<file path="src/rtl/adc_sample_ctrl.sv">
// adc_sample_ctrl: track/hold sequencer for the 8-bit flash ADC feeding a one-entry
// valid/ready result register. Define ADC_SAMPLE_CTRL_AVG_EN to average 2^AVG_LOG2 captures.
module adc_sample_ctrl #(
    parameter int DIV        = 20,
    parameter int TRACK_CYC  = 4,
    parameter int SETTLE_CYC = 2,
    parameter int AVG_LOG2   = 2
) (
    input  logic       clk,
    input  logic       rst,
    input  logic       en,
    input  logic [7:0] code,
    input  logic       clr_ovr,
    output logic       sh_track,
    output logic       busy,
    output logic [7:0] sample_data,
    output logic       sample_valid,
    input  logic       sample_ready,
    output logic       overrun
);

    localparam int CW = (DIV > 2) ? $clog2(DIV) : 1;
    localparam logic [CW-1:0] TRACK_LAST  = CW'(TRACK_CYC - 1);
    localparam logic [CW-1:0] SETTLE_LAST = CW'(TRACK_CYC + SETTLE_CYC - 1);
    localparam logic [CW-1:0] PERIOD_LAST = CW'(DIV - 1);
    localparam logic [CW-1:0] CNT_ONE     = CW'(32'd1);

    // Reject parameter sets that cannot fit a full conversion in one period.
    if ((TRACK_CYC < 1) || (SETTLE_CYC < 1) || (DIV < TRACK_CYC + SETTLE_CYC + 2)
        || (AVG_LOG2 < 0) || (AVG_LOG2 > 4)) begin : g_param_check
        $error("adc_sample_ctrl: illegal parameter combination");
    end

    typedef enum logic [2:0] {
        IDLE    = 3'd0,
        TRACK   = 3'd1,
        SETTLE  = 3'd2,
        CAPTURE = 3'd3,
        WAIT    = 3'd4
    } state_t;

    state_t        state_r;
    state_t        state_nxt_s;
    logic [CW-1:0] cnt_r;
    logic [CW-1:0] cnt_nxt_s;
    logic          sh_track_r;
    logic          busy_r;
    logic [7:0]    data_r;
    logic          valid_r;
    logic          overrun_r;
    logic          result_evt_s;
    logic [7:0]    result_s;
    logic          load_s;
    logic          drop_s;
    logic          consume_s;

    // Next-state and period counter; the counter restarts at every TRACK entry.
    always_comb begin
        state_nxt_s = state_r;
        cnt_nxt_s   = cnt_r + CNT_ONE;
        case (state_r)
            IDLE: begin
                cnt_nxt_s = '0;
                if (en) begin
                    state_nxt_s = TRACK;
                end else begin
                    state_nxt_s = IDLE;
                end
            end
            TRACK: begin
                if (cnt_r == TRACK_LAST) begin
                    state_nxt_s = SETTLE;
                end else begin
                    state_nxt_s = TRACK;
                end
            end
            SETTLE: begin
                if (cnt_r == SETTLE_LAST) begin
                    state_nxt_s = CAPTURE;
                end else begin
                    state_nxt_s = SETTLE;
                end
            end
            CAPTURE: begin
                state_nxt_s = WAIT;
            end
            WAIT: begin
                if (cnt_r == PERIOD_LAST) begin
                    cnt_nxt_s = '0;
                    if (en) begin
                        state_nxt_s = TRACK;
                    end else begin
                        state_nxt_s = IDLE;
                    end
                end else begin
                    state_nxt_s = WAIT;
                end
            end
            default: begin
                state_nxt_s = IDLE;
                cnt_nxt_s   = '0;
            end
        endcase
    end

    // Sequencer state plus outputs decoded from the next state so they stay registered.
    always_ff @(posedge clk) begin
        if (rst) begin
            state_r    <= IDLE;
            cnt_r      <= '0;
            sh_track_r <= 1'b1;
            busy_r     <= 1'b0;
        end else begin
            state_r    <= state_nxt_s;
            cnt_r      <= cnt_nxt_s;
            sh_track_r <= (state_nxt_s != SETTLE) && (state_nxt_s != CAPTURE);
            busy_r     <= (state_nxt_s != IDLE);
        end
    end

`ifdef ADC_SAMPLE_CTRL_AVG_EN
    localparam int AW = 8 + AVG_LOG2;
    localparam int GW = (AVG_LOG2 > 0) ? AVG_LOG2 : 1;
    localparam logic [GW-1:0] GRP_LAST = GW'((32'd1 << AVG_LOG2) - 32'd1);
    localparam logic [GW-1:0] GRP_ONE  = GW'(32'd1);

    logic [AW-1:0] acc_r;
    logic [AW-1:0] sum_s;
    logic [GW-1:0] grp_r;
    logic          capture_s;
    logic          grp_done_s;

    // A result fires on the capture that completes a group; the top byte is the mean.
    always_comb begin
        capture_s    = (state_r == CAPTURE);
        sum_s        = acc_r + AW'(code);
        grp_done_s   = (grp_r == GRP_LAST);
        result_evt_s = capture_s && grp_done_s;
        result_s     = sum_s[AW-1 -: 8];
    end

    // Accumulator; a partial group is discarded whenever the sequencer drops to IDLE.
    always_ff @(posedge clk) begin
        if (rst) begin
            acc_r <= '0;
            grp_r <= '0;
        end else if (state_nxt_s == IDLE) begin
            acc_r <= '0;
            grp_r <= '0;
        end else if (capture_s) begin
            if (grp_done_s) begin
                acc_r <= '0;
                grp_r <= '0;
            end else begin
                acc_r <= sum_s;
                grp_r <= grp_r + GRP_ONE;
            end
        end else begin
            acc_r <= acc_r;
            grp_r <= grp_r;
        end
    end
`else
    // Without averaging every capture is delivered as-is.
    always_comb begin
        result_evt_s = (state_r == CAPTURE);
        result_s     = code;
    end
`endif

    // Handshake decode: a full register with no taker drops the new result.
    always_comb begin
        load_s    = result_evt_s && (!valid_r || sample_ready);
        drop_s    = result_evt_s && valid_r && !sample_ready;
        consume_s = !result_evt_s && valid_r && sample_ready;
    end

    // One-entry result register with sticky overrun; a new drop beats a clear.
    always_ff @(posedge clk) begin
        if (rst) begin
            data_r    <= 8'h00;
            valid_r   <= 1'b0;
            overrun_r <= 1'b0;
        end else begin
            if (load_s) begin
                data_r  <= result_s;
                valid_r <= 1'b1;
            end else if (consume_s) begin
                valid_r <= 1'b0;
            end
            if (drop_s) begin
                overrun_r <= 1'b1;
            end else if (clr_ovr) begin
                overrun_r <= 1'b0;
            end
        end
    end

    assign sh_track     = sh_track_r;
    assign busy         = busy_r;
    assign sample_data  = data_r;
    assign sample_valid = valid_r;
    assign overrun      = overrun_r;

endmodule
</file>
<file path="config.mk">
export PLATFORM = asap7
export DESIGN_NAME = adc_sample_ctrl
export DESIGN_NICKNAME = d
export VERILOG_FILES = /design/src/rtl/adc_sample_ctrl.sv
export SDC_FILE = /design/constraint.sdc
export NUM_CORES = 1
export LEC_CHECK = 0
export BUFFER_PORTS_ARGS = -buffer_cell BUFx2_ASAP7_75t_R
export CORE_ASPECT_RATIO = 1.25
export CORE_MARGIN = 1.2
export CORE_UTILIZATION = 52
export CORNER = TC
export DETAILED_ROUTE_END_ITERATION = 12
export GPL_TIMING_DRIVEN = 0
export PLACE_DENSITY = 0.87
export SKIP_LAST_GASP = 1
export SLEW_MARGIN = 0
export SYNTH_ARGS = -nofsm -noshare
export SYNTH_HDL_FRONTEND = slang
export SYNTH_SLANG_ARGS = --single-unit
</file>
<file path="constraint.sdc">
# times in ps, capacitances in fF
create_clock -name clk -period 295 [get_ports clk]
set_input_delay 14.75 -clock clk [delete_from_list [all_inputs] [get_ports clk]]
set_output_delay 14.75 -clock clk [all_outputs]
set_load 2 [all_outputs]
</file>
==> results of run 1 <==
-- critical path: stages, from the launching register on --
cell and delay, ps:
DFFHQNx1 80, INVx2 11, OR3x1 38, AO21x1 29, BUFx6f 23, BUFx12f 21, NAND2x1 10, OA211x2 28
-- layout by cell type, fill, tap and decap left out, drive strengths merged --
master and count:
AND4 2, OA211 9, XOR2 1, XNOR2 1
AO21 1, DFFHQN 20, INV 21, NOR2 3
AOI21 4, OA21 4, OR2 3, AND2 4
OR3 5, BUF 42, OR4 1, OAI21 2
AND3 5, NAND2 11
-- layout make-up --
cell class,instances,share of cell area [%]
Inverter,21,5.53
Sequential cell,20,34.6
Multi-Input combinational cell,56,33.1
Tap cell,40,6.91
Clock buffer,3,1.30
Timing Repair Buffer,35,15.1
Buffer,4,3.46
-- final timing paths --
kind,slack (ps),endpoint
setup / recovery,46,sample_data[6]
hold / removal,8,cnt_r[3]
setup reg to reg,46,sample_data[6]
hold reg to reg,74,sample_valid
-- cell families after synthesis --
family,count (synthesis),share of synthesized area (%)
DFF,20,45.1
xor gates and xnor gates,2,2.48
and+or+nand+nor,34,23.3
buffers and inverters,25,11.7
AOI/OAI and AO/OA,20,17.4
-- repair_timing --
item                                    in CTS  in global routing
hold endpoints to repair                    14                  0
endpoints found under the setup margin       0                  0
hold buffers                                12                  0
setup buffers                                0                  0
-- per-layer routing --
metal	up-vias	track usage, %	share of wire (%)
M7	-	0	0
M6	0	0	0
M5	0	2.19	5.8
M4	16	1.18	4.5
M3	34	12.0	49
M2	464	10.3	39
M1	399	-	-
-- power breakdown --
group	switching [mW]	total, mW	internal [mW]
Combinational	0.00523	0.0123	0.00709
Clock	0.0230	0.0337	0.0107
Sequential	0.00144	0.0823	0.0808
Total	0.0297	0.128	0.0986
-- state kept, by name, indices dropped and copies added, names as in the netlist --
name / flops
sample_data: 8
cnt_r: 5
state_r: 3
busy: 1
overrun: 1
sample_valid: 1
sh_track: 1
-- per-stage QoR --
| step | util, % | setup WS (ps) | std cells | hold WS (ps) | power [mW] |
|---|---|---|---|---|---|
| after floorplan | - | 55.5 | 101 | 29.7 | 0.0919 |
| after global placement | 66.8 | 46.5 | 164 | 36.2 | 0.0954 |
| after detailed placement | 66.8 | 43.7 | 164 | 37.1 | 0.0957 |
| after CTS | 71.4 | 45.9 | 179 | 8.34 | 0.128 |
| after global routing | 71.4 | 36.6 | 179 | 7.52 | 0.131 |
| final | 71.4 | 45.9 | 179 | 8.40 | 0.128 |
==> metrics.md, run 1 <==
| Metric | Value |
|---|---|
| Fraction of final layout cells sized beyond drive strength 1 | `46.8%` |
| Synth cell types | `21` |
| Post-DP Area | `15.8 um2` |
| Filler instances | `128` |
| Crit path kind | `reg2reg` |
| Std cell rows | `20` |
| Number of top-level design ports | `25` |
| Fin crit share | `84.4%` |
| # port buffers | `23` |
| Detailed Route WL | `223 um` |
| Cell taking the most area after synthesis | `DFFHQNx1` |
| FF-to-FF Start | `state_r[2]` |
| Clk pin slew, worst setup/hold paths | `33 ps` |
| Number of diodes | `0` |
| Startpoint Class | `flip-flop` |
| CTS sink count | `20` |
| Syn-to-layout area delta | `30.4%` |
| Max Clock Freq | `4010 MHz` |
| Setup TNS | `0 ps` |
| Clock Latency Late Sink | `46 ps` |
| Post-CTS sizing | `0` |
| Post-synthesis sequential area ratio | `45.1%` |
| Hold Crit Start | `rst` |
| Largest net degree at the start of global routing | `11` |
| Kind of end point of the critical path | `flip-flop` |
| Vias | `913` |
| Crit path launch | `state_r[2]` |
| Critical Path RT | `333 ps` |
| Period minus WS final | `249 ps` |
| Post-route antenna net violation count | `0` |
| Clock Path Buffers | `2` |
| Ys flop type | `DFFHQNx1` |
| Vias per cell | `5.10` |
| H-tree depth | `1` |
| CP Max Fanout | `10` |
| Nets | `154` |
| Post-Synthesis Cells | `101` |
| Area of the multi-input gates | `5.58 um2` |
| Wire per inst | `1.25 um` |
| Seq. cell area | `5.83 um2` |
| M4 Wirelength | `10 um` |
| Post-synth ARST share | `0%` |
| Number of global-route vias before repair | `940` |
| Ys Warns | `1` |
| Syn_area_per_cell | `0.128 um2` |
| Root buffer cell | `BUFx2` |
| Max transition margin | `81.4%` |
| Slew of the pin with the lowest slew margin | `59.5 ps` |
| Post-Syn Area | `12.9 um2` |
| TritonCTS clock tree | `built` |
| Synthesized flop and latch total | `20` |
| First-pass GRT wire length | `380 um` |
| Grt ovf | `0` |
| Status | `finished, final reports clean` |
| Max IR drop VDD | `3180 uV` |
| Initial Utilization | `54.8%` |
| # setup viols final | `0` |
| Drt first pass iters | `2` |
| DIE AREA | `54.7 um2` |
| Final Hold Viols | `0` |
| Power Dens Cells | `7600 nW/um2` |
| MaxCap Viol Count | `0` |
| Hold depth | `4` |
| Top-area cell type share of the netlist area | `45.1%` |
| Static leakage | `16.7 nW` |
| Global-route usage over all layers | `5.29%` |
| Die Y-Extent | `7.98 um` |
| Synth area leaders | `DFFHQNx1, OA211x2, NAND2x1` |
| DP HPWL | `164 um` |
| Final instance area | `16.9 um2` |
| Final Skew | `4.30 ps` |
| Net count after synthesis | `114` |
| Iteration-0 DRC count of the detailed router | `8` |
| Hold WC Path Type | `in2reg` |
| M3 wire len | `110 um` |
| Reg2Reg Depth | `7` |
| DRT M2 WL | `88 um` |
| Slew Limit Fails | `0` |
| Chip Width | `6.86 um` |
| RD Place Congestion | `0.455` |
| Critical Path AT | `287 ps` |
| RSZ-0062 raised after global routing | `no` |
| Ranking of synthesized cells by instance count | `DFFHQNx1, INVx1, NAND2x1` |
| Residual DRC | `0` |
| Core area | `23.6 um2` |
| CTS buffer count | `3` |
Power figures use the tool's default switching activity.
==> run 2: changes to the inputs <==
- ABC_AREA: unset -> 1
- CORE_UTILIZATION: 52 -> 54
- PLACE_DENSITY: 0.87 -> 0.88
- clock period: 295 -> 250 ps (I/O delays scaled with it)
==> metrics.md, run 2 <==
| Metric | Value |
|---|---|
| Slew of the pin with the lowest slew margin | `61.6 ps (+2.11 ps)` |
| # port buffers | `23 (unchanged)` |
| Cell taking the most area after synthesis | `DFFHQNx1` |
| Global-route usage over all layers | `5.60% (+0.30 points)` |
| Number of global-route vias before repair | `1056 (+12%)` |
| CTS buffer count | `3 (unchanged)` |
| Setup TNS | `0 ps (unchanged)` |
| Power Dens Cells | `8800 nW/um2 (+16%)` |
| Die Y-Extent | `8.24 um (+3.3%)` |
| Detailed Route WL | `232 um (+4.0%)` |
| Syn_area_per_cell | `0.125 um2 (-2.6%)` |
| Filler instances | `143 (+12%)` |
| Fin crit share | `92.9% (+8.5 points)` |
| Number of diodes | `0 (unchanged)` |
| Net count after synthesis | `131 (+15%)` |
| Max reg flops | `8 (unchanged)` |
| Final Hold Viols | `0 (unchanged)` |
| CP Max Fanout | `10 (unchanged)` |
| Core area | `26.0 um2 (+10%)` |
| DP HPWL | `195 um (+19%)` |
| Number of top-level design ports | `25 (unchanged)` |
| Commonest non-fill, non-tap cells in the layout | `BUFx2, INVx1, DFFHQNx1, AOI21x1, OA21x2` |
| Kind of end point of the critical path | `flip-flop` |
| Top-area cell type share of the netlist area | `39.6% (-5.5 points)` |
| First-pass GRT wire length | `423 um (+11%)` |
| Post-synthesis sequential area ratio | `39.6% (-5.5 points)` |
| Most common cell after layout, fill and taps aside | `BUFx2` |
| Synth cell types | `22 (+4.8%)` |
| Hold WC Path Type | `in2reg` |
| Dpl cells | `183 (+12%)` |
| CTS sink count | `20 (unchanged)` |
| Critical Path RT | `285 ps (-47 ps)` |
| Nets | `169 (+9.7%)` |
| TritonCTS clock tree | `built` |
| Status | `finished, final reports clean` |
| Worst hold margin | `3.17 ps (-5.23 ps)` |
| Drt first pass iters | `2 (unchanged)` |
| Std cell rows | `21 (+5.0%)` |
| Synthesized flop and latch total | `20 (unchanged)` |
| Syn-to-layout area delta | `27.0%` |
| RD Place Congestion | `0.465 (+2.2%)` |
| Fraction of final layout cells sized beyond drive strength 1 | `41.9% (-4.8 points)` |
| Clock Path Buffers | `2 (unchanged)` |
| Final Non-Filler Cells | `197 (+10%)` |
| Largest net degree at the start of global routing | `12 (+1)` |
| Post-Synthesis Cells | `118 (+17%)` |
| Max IR drop VDD | `3760 uV (+18%)` |
| Final Skew | `3.71 ps (-0.590 ps)` |
| Grt ovf | `0 (unchanged)` |
| Post-CTS Setup Inserts | `0 (unchanged)` |
| Critical Path AT | `268 ps (-19 ps)` |
| Most common cell in the netlist | `INVx1` |
| Crit path kind | `reg2reg` |
| RSZ-0062 raised after global routing | `no` |
| Post-synth ARST share | `0% (unchanged)` |
| Synth area leaders | `DFFHQNx1, INVx1, AOI21x1` |
| Post-Syn Area | `14.7 um2 (+14%)` |
| Clock Latency Late Sink | `46 ps (about the same)` |
| Ys flop type | `DFFHQNx1` |
| Finished Core Util | `71.8% (+0.34 points)` |
| Max transition margin | `80.7% (-0.66 points)` |
| Residual DRC | `0 (unchanged)` |
| Vias per cell | `5.03 (-1.4%)` |
| Vias | `991 (+8.5%)` |
| Chip Width | `7.07 um (+3.0%)` |
| Max Clock Freq | `4300 MHz (+7.2%)` |
| Initial Utilization | `56.5% (+1.8 points)` |
| Static leakage | `17.2 nW (+3.1%)` |
| Startpoint Class | `flip-flop` |
| DIE AREA | `58.2 um2 (+6.4%)` |
| Period minus WS final | `232 ps (-16.8 ps)` |
| Ranking of synthesized cells by instance count | `INVx1, DFFHQNx1, AOI21x1, OA21x2, NOR2x1` |
| # setup viols final | `0 (unchanged)` |
| Clk pin slew, worst setup/hold paths | `34 ps (about the same)` |
| Ys Warns | `1 (unchanged)` |
| H-tree depth | `1 (unchanged)` |
| Post-route antenna net violation count | `0 (unchanged)` |
| Wire per inst | `1.18 um (-5.5%)` |
| Root buffer cell | `BUFx2` |
| MaxCap Viol Count | `0 (unchanged)` |
| Iteration-0 DRC count of the detailed router | `6 (-2)` |
| Slew Limit Fails | `0 (unchanged)` |
-- run 2: cell types whose count changed after synthesis, moves of 5 or more --
cell     delta
NOR2x1      +5
OA21x2      +5
OA211x2     -9
NAND2x1     -7
INVx1      +12
AOI21x1     +5
-- run 2: through the flow --
step | setup slack, ps | instance area, um2 | total power [mW]
finish | 17.6 | 18.7 | 0.164
detailed placement | 22.5 | 17.6 | 0.118
CTS | 19.1 | 18.7 | 0.165
global placement | 25.3 | 17.6 | 0.117
floorplan | 34.7 | 14.7 | 0.113
global route | 10.6 | 18.7 | 0.169
-- run 2: logic make-up after synthesis --
group | synth area share, %
compound gates | 19.3
xor+xnor | 4.36
buf+inv | 13.8
flops | 39.6
simple gates | 22.9
-- run 2: power by group --
| part | leakage, nW | switching [mW] | internal [mW] |
|---|---|---|---|
| clock network | 0.341 | 0.0283 | 0.0197 |
| logic | 12.4 | 0.00988 | 0.00980 |
| registers | 4.39 | 0.00131 | 0.0953 |
-- run 2: metal layers --
layer	track usage (%)	wire length, um	vias up
M2	10.2	84	513
M7	0	0	-
M1	-	-	426
M3	11.5	116	42
M4	2.94	21	10
M5	2.83	10	0
M6	0	0	0
-- run 2: path summary, 6_finish.rpt --
check	from	endpoint	slack, ps	cells past startpoint
worst min-delay path	clr_ovr	overrun	3	4
worst max-delay path	state_r[1]	sample_data[6]	18	7
worst max register to register	state_r[1]	sample_data[6]	18	7
worst min register to register	sample_data[6]	sample_data[6]	67	2
-- run 2: repair_timing --
| item | in CTS | in global routing |
|---|---|---|
| endpoints found under the hold margin | 11 | 0 |
| hold buffers | 10 | 0 |
| gates resized for setup | 0 | 0 |
-- run 2: cell type report --
type / instances / area, um2 / share of cell area (%)
clock buffers: 4 / 0.335 / 1.80
plain buffers: 2 / 0.408 / 2.19
inverters: 35 / 1.62 / 8.67
well taps: 42 / 1.22 / 6.56
repair buffers: 33 / 2.41 / 12.9
flip-flops and latches: 20 / 5.83 / 31.2
multi-input cells: 61 / 6.85 / 36.7
-- run 2: worst max-delay path, cell delays in order, from the launching register on --
cell and delay (ps):
DFFHQNx1 78, INVx3 15, AND3x4 31, INVx4 10, NOR2x2 20, BUFx6f 29
AOI21x1 13, OA21x2 22
==> run 3: changes to the inputs <==
- CORE_ASPECT_RATIO: 1.25 -> unset
==> metrics.md, run 3 (synthesis results as in run 2) <==
| Metric | Value |
|---|---|
| Initial Utilization | `59.0% (+2.5 points)` |
| Nets | `169 (unchanged)` |
| Detailed Route WL | `231 um (-0.43%)` |
| Largest net degree at the start of global routing | `12 (unchanged)` |
| Crit path launch | `state_r[1]` |
| TritonCTS clock tree | `built` |
| Slew Limit Fails | `0 (unchanged)` |
| Clock power share | `29.2% (about the same)` |
| Wire per inst | `1.21 um (+2.7%)` |
| Crit path kind | `reg2reg` |
| Final instance area | `18.5 um2 (-0.94%)` |
| Period minus WS final | `243 ps (+11.0 ps)` |
| Final Hold Viols | `0 (unchanged)` |
| Final worst slack | `6.65 ps (-11.0 ps)` |
| Comb power frac | `12.0% (about the same)` |
| DIE AREA | `58.0 um2 (-0.27%)` |
| Power Dens Cells | `8890 nW/um2 (+1.0%)` |
| Place WS | `24.0 ps (+1.53 ps)` |
| Std cell rows | `18 (-14%)` |
| Reg2reg setup slack | `7 ps (-11 ps)` |
| Global-route usage over all layers | `5.26% (-0.33 points)` |
| Setup TNS | `0 ps (unchanged)` |
| Commonest non-fill, non-tap cells in the layout | `BUFx2, INVx1, DFFHQNx1, AOI21x1, OA21x2` |
| Max IR drop VDD | `5100 uV (+35%)` |
| Static leakage | `17.2 nW (unchanged)` |
| CTS sink count | `20 (unchanged)` |
| Most common cell after layout, fill and taps aside | `BUFx2` |
| # setup viols final | `0 (unchanged)` |
| Kind of end point of the critical path | `flip-flop` |
| DP HPWL | `188 um (-3.3%)` |
| Critical Path RT | `289 ps (+3 ps)` |
| Vias per cell | `5.17 (+2.7%)` |
| Worst hold margin | `2.39 ps (-0.777 ps)` |
| First-pass GRT wire length | `391 um (-7.6%)` |
| Post-DP Area | `17.4 um2 (-0.99%)` |
| Core area | `24.9 um2 (-4.2%)` |
| Syn-to-layout area delta | `25.8%` |
| Crit-path cells | `INVx3, AND3x4, INVx4, NOR2x2, BUFx6f, AOI21x1, BUFx2, OA21x2` |
| Clock Latency Late Sink | `46 ps (about the same)` |
| Reg-to-reg endpoint | `sample_data[6]` |
| MaxCap Viol Count | `0 (unchanged)` |
| Post-CTS sizing | `0 (unchanged)` |
| Hold WC Path Type | `in2reg` |
| Slowest stage cell, crit path | `DFFHQNx1` |
| Clock Path Buffers | `2 (unchanged)` |
| Die Y-Extent | `7.62 um (-7.5%)` |
| CTS buffer count | `3 (unchanged)` |
| H-tree depth | `1 (unchanged)` |
| Clk pin slew, worst setup/hold paths | `34 ps (about the same)` |
| Root buffer cell | `BUFx2` |
| Fraction of final layout cells sized beyond drive strength 1 | `41.9% (unchanged)` |
| Slew of the pin with the lowest slew margin | `62.2 ps (+0.560 ps)` |
| Number of top-level design ports | `25 (unchanged)` |
| Sequential Power Share | `58.8% (about the same)` |
| Number of diodes | `0 (unchanged)` |
| RSZ-0062 raised after global routing | `no` |
| CP Max Fanout | `10 (unchanged)` |
| Drt first pass iters | `4 (+2)` |
| Fin crit share | `97.3% (+4.4 points)` |
| Grt ovf | `0 (unchanged)` |
| Final Skew | `3.73 ps (+0.0251 ps)` |
| FF-to-FF Start | `state_r[1]` |
| Max transition margin | `80.6% (-0.18 points)` |
| Critical Path AT | `282 ps (+14 ps)` |
| Switching share of power | `24.1% (+0.046 points)` |
| Max Clock Freq | `4110 MHz (-4.5%)` |
| Vias | `987 (-0.40%)` |
| Int Power | `125 uW (about the same)` |
| Max reg flops | `8 (unchanged)` |
| Residual DRC | `0 (unchanged)` |
| Capture point of the critical path | `sample_data[6]` |
| # port buffers | `23 (unchanged)` |
| Status | `finished, final reports clean` |
| Chip Width | `7.62 um (+7.8%)` |
| Startpoint Class | `flip-flop` |
| Reg2Reg Depth | `8 (+1)` |
| RD Place Congestion | `0.492 (+5.9%)` |
| Iteration-0 DRC count of the detailed router | `18 (+12)` |
| CP max stage delay | `77 ps (about the same)` |
| Number of global-route vias before repair | `1019 (-3.5%)` |
| Net Sw Power | `39.6 uW (+0.25%)` |
| Post-route total power | `164 uW (about the same)` |
| Post-route antenna net violation count | `0 (unchanged)` |
-- run 3: cell counts in the layout (fill, tap and decap cells not counted) --
Identical to the previous run, type by type.
-- run 3: worst max-delay path, delay by kind of cell (launching register included) --
kind / cells / cell delay (ps)
DFF: 1 / 77
and+or+nand+nor: 2 / 51
AOI/OAI and AO/OA: 2 / 34
buffers and inverters: 4 / 72
-- run 3: through the flow --
stage | std cells | utilization [%]
finish | 191 | 74.2
global placement | 177 | 69.9
floorplan | 118 | -
CTS | 191 | 74.2
detailed placement | 177 | 69.9
global route | 191 | 74.2
-- run 3: area by class of cell --
type                            count  area (um2)
Fill cell                         114        6.43
Inverter                           35        1.62
Buffer                              2       0.408
Tap cell                           36        1.05
Multi-Input combinational cell     61        6.85
Timing Repair Buffer               33        2.41
Sequential cell                    20        5.83
Clock buffer                        4       0.335
-- run 3: power groups by stage --
stage | sequential (mW) | combinational [mW] | clock [mW]
4_1_cts | 0.0967 | 0.0198 | 0.0489
3_5_place_dp | 0.101 | 0.0169 | 0
5_1_grt | 0.0968 | 0.0208 | 0.0517
2_1_floorplan | 0.101 | 0.0123 | 0
6_report | 0.0967 | 0.0197 | 0.0481
3_3_place_gp | 0.101 | 0.0166 | 0
-- run 3: repair_timing --
item | 4_1_cts | 5_1_grt
hold buffers | 10 | 0
endpoints found under the hold margin | 11 | 0
setup buffers | 0 | 0
-- run 3: how the worst min path moves through the flow --
stage	start	endpoint	cells past startpoint
floorplan	code[0]	sample_data[0]	3
finish	clr_ovr	overrun	4
global route	clr_ovr	overrun	4
global placement	rst	sample_data[6]	3
CTS	clr_ovr	overrun	4
detailed placement	rst	sample_data[5]	3
-- run 3: layer usage --
| layer | global-route usage, % | routed length (um) | vias up |
|---|---|---|---|
| M1 | - | - | 426 |
| M2 | 9.49 | 79 | 504 |
| M3 | 11.4 | 119 | 37 |
| M4 | 1.62 | 15 | 20 |
| M5 | 3.11 | 16 | 0 |
| M6 | 0 | 0 | 0 |
| M7 | 0 | 0 | - |
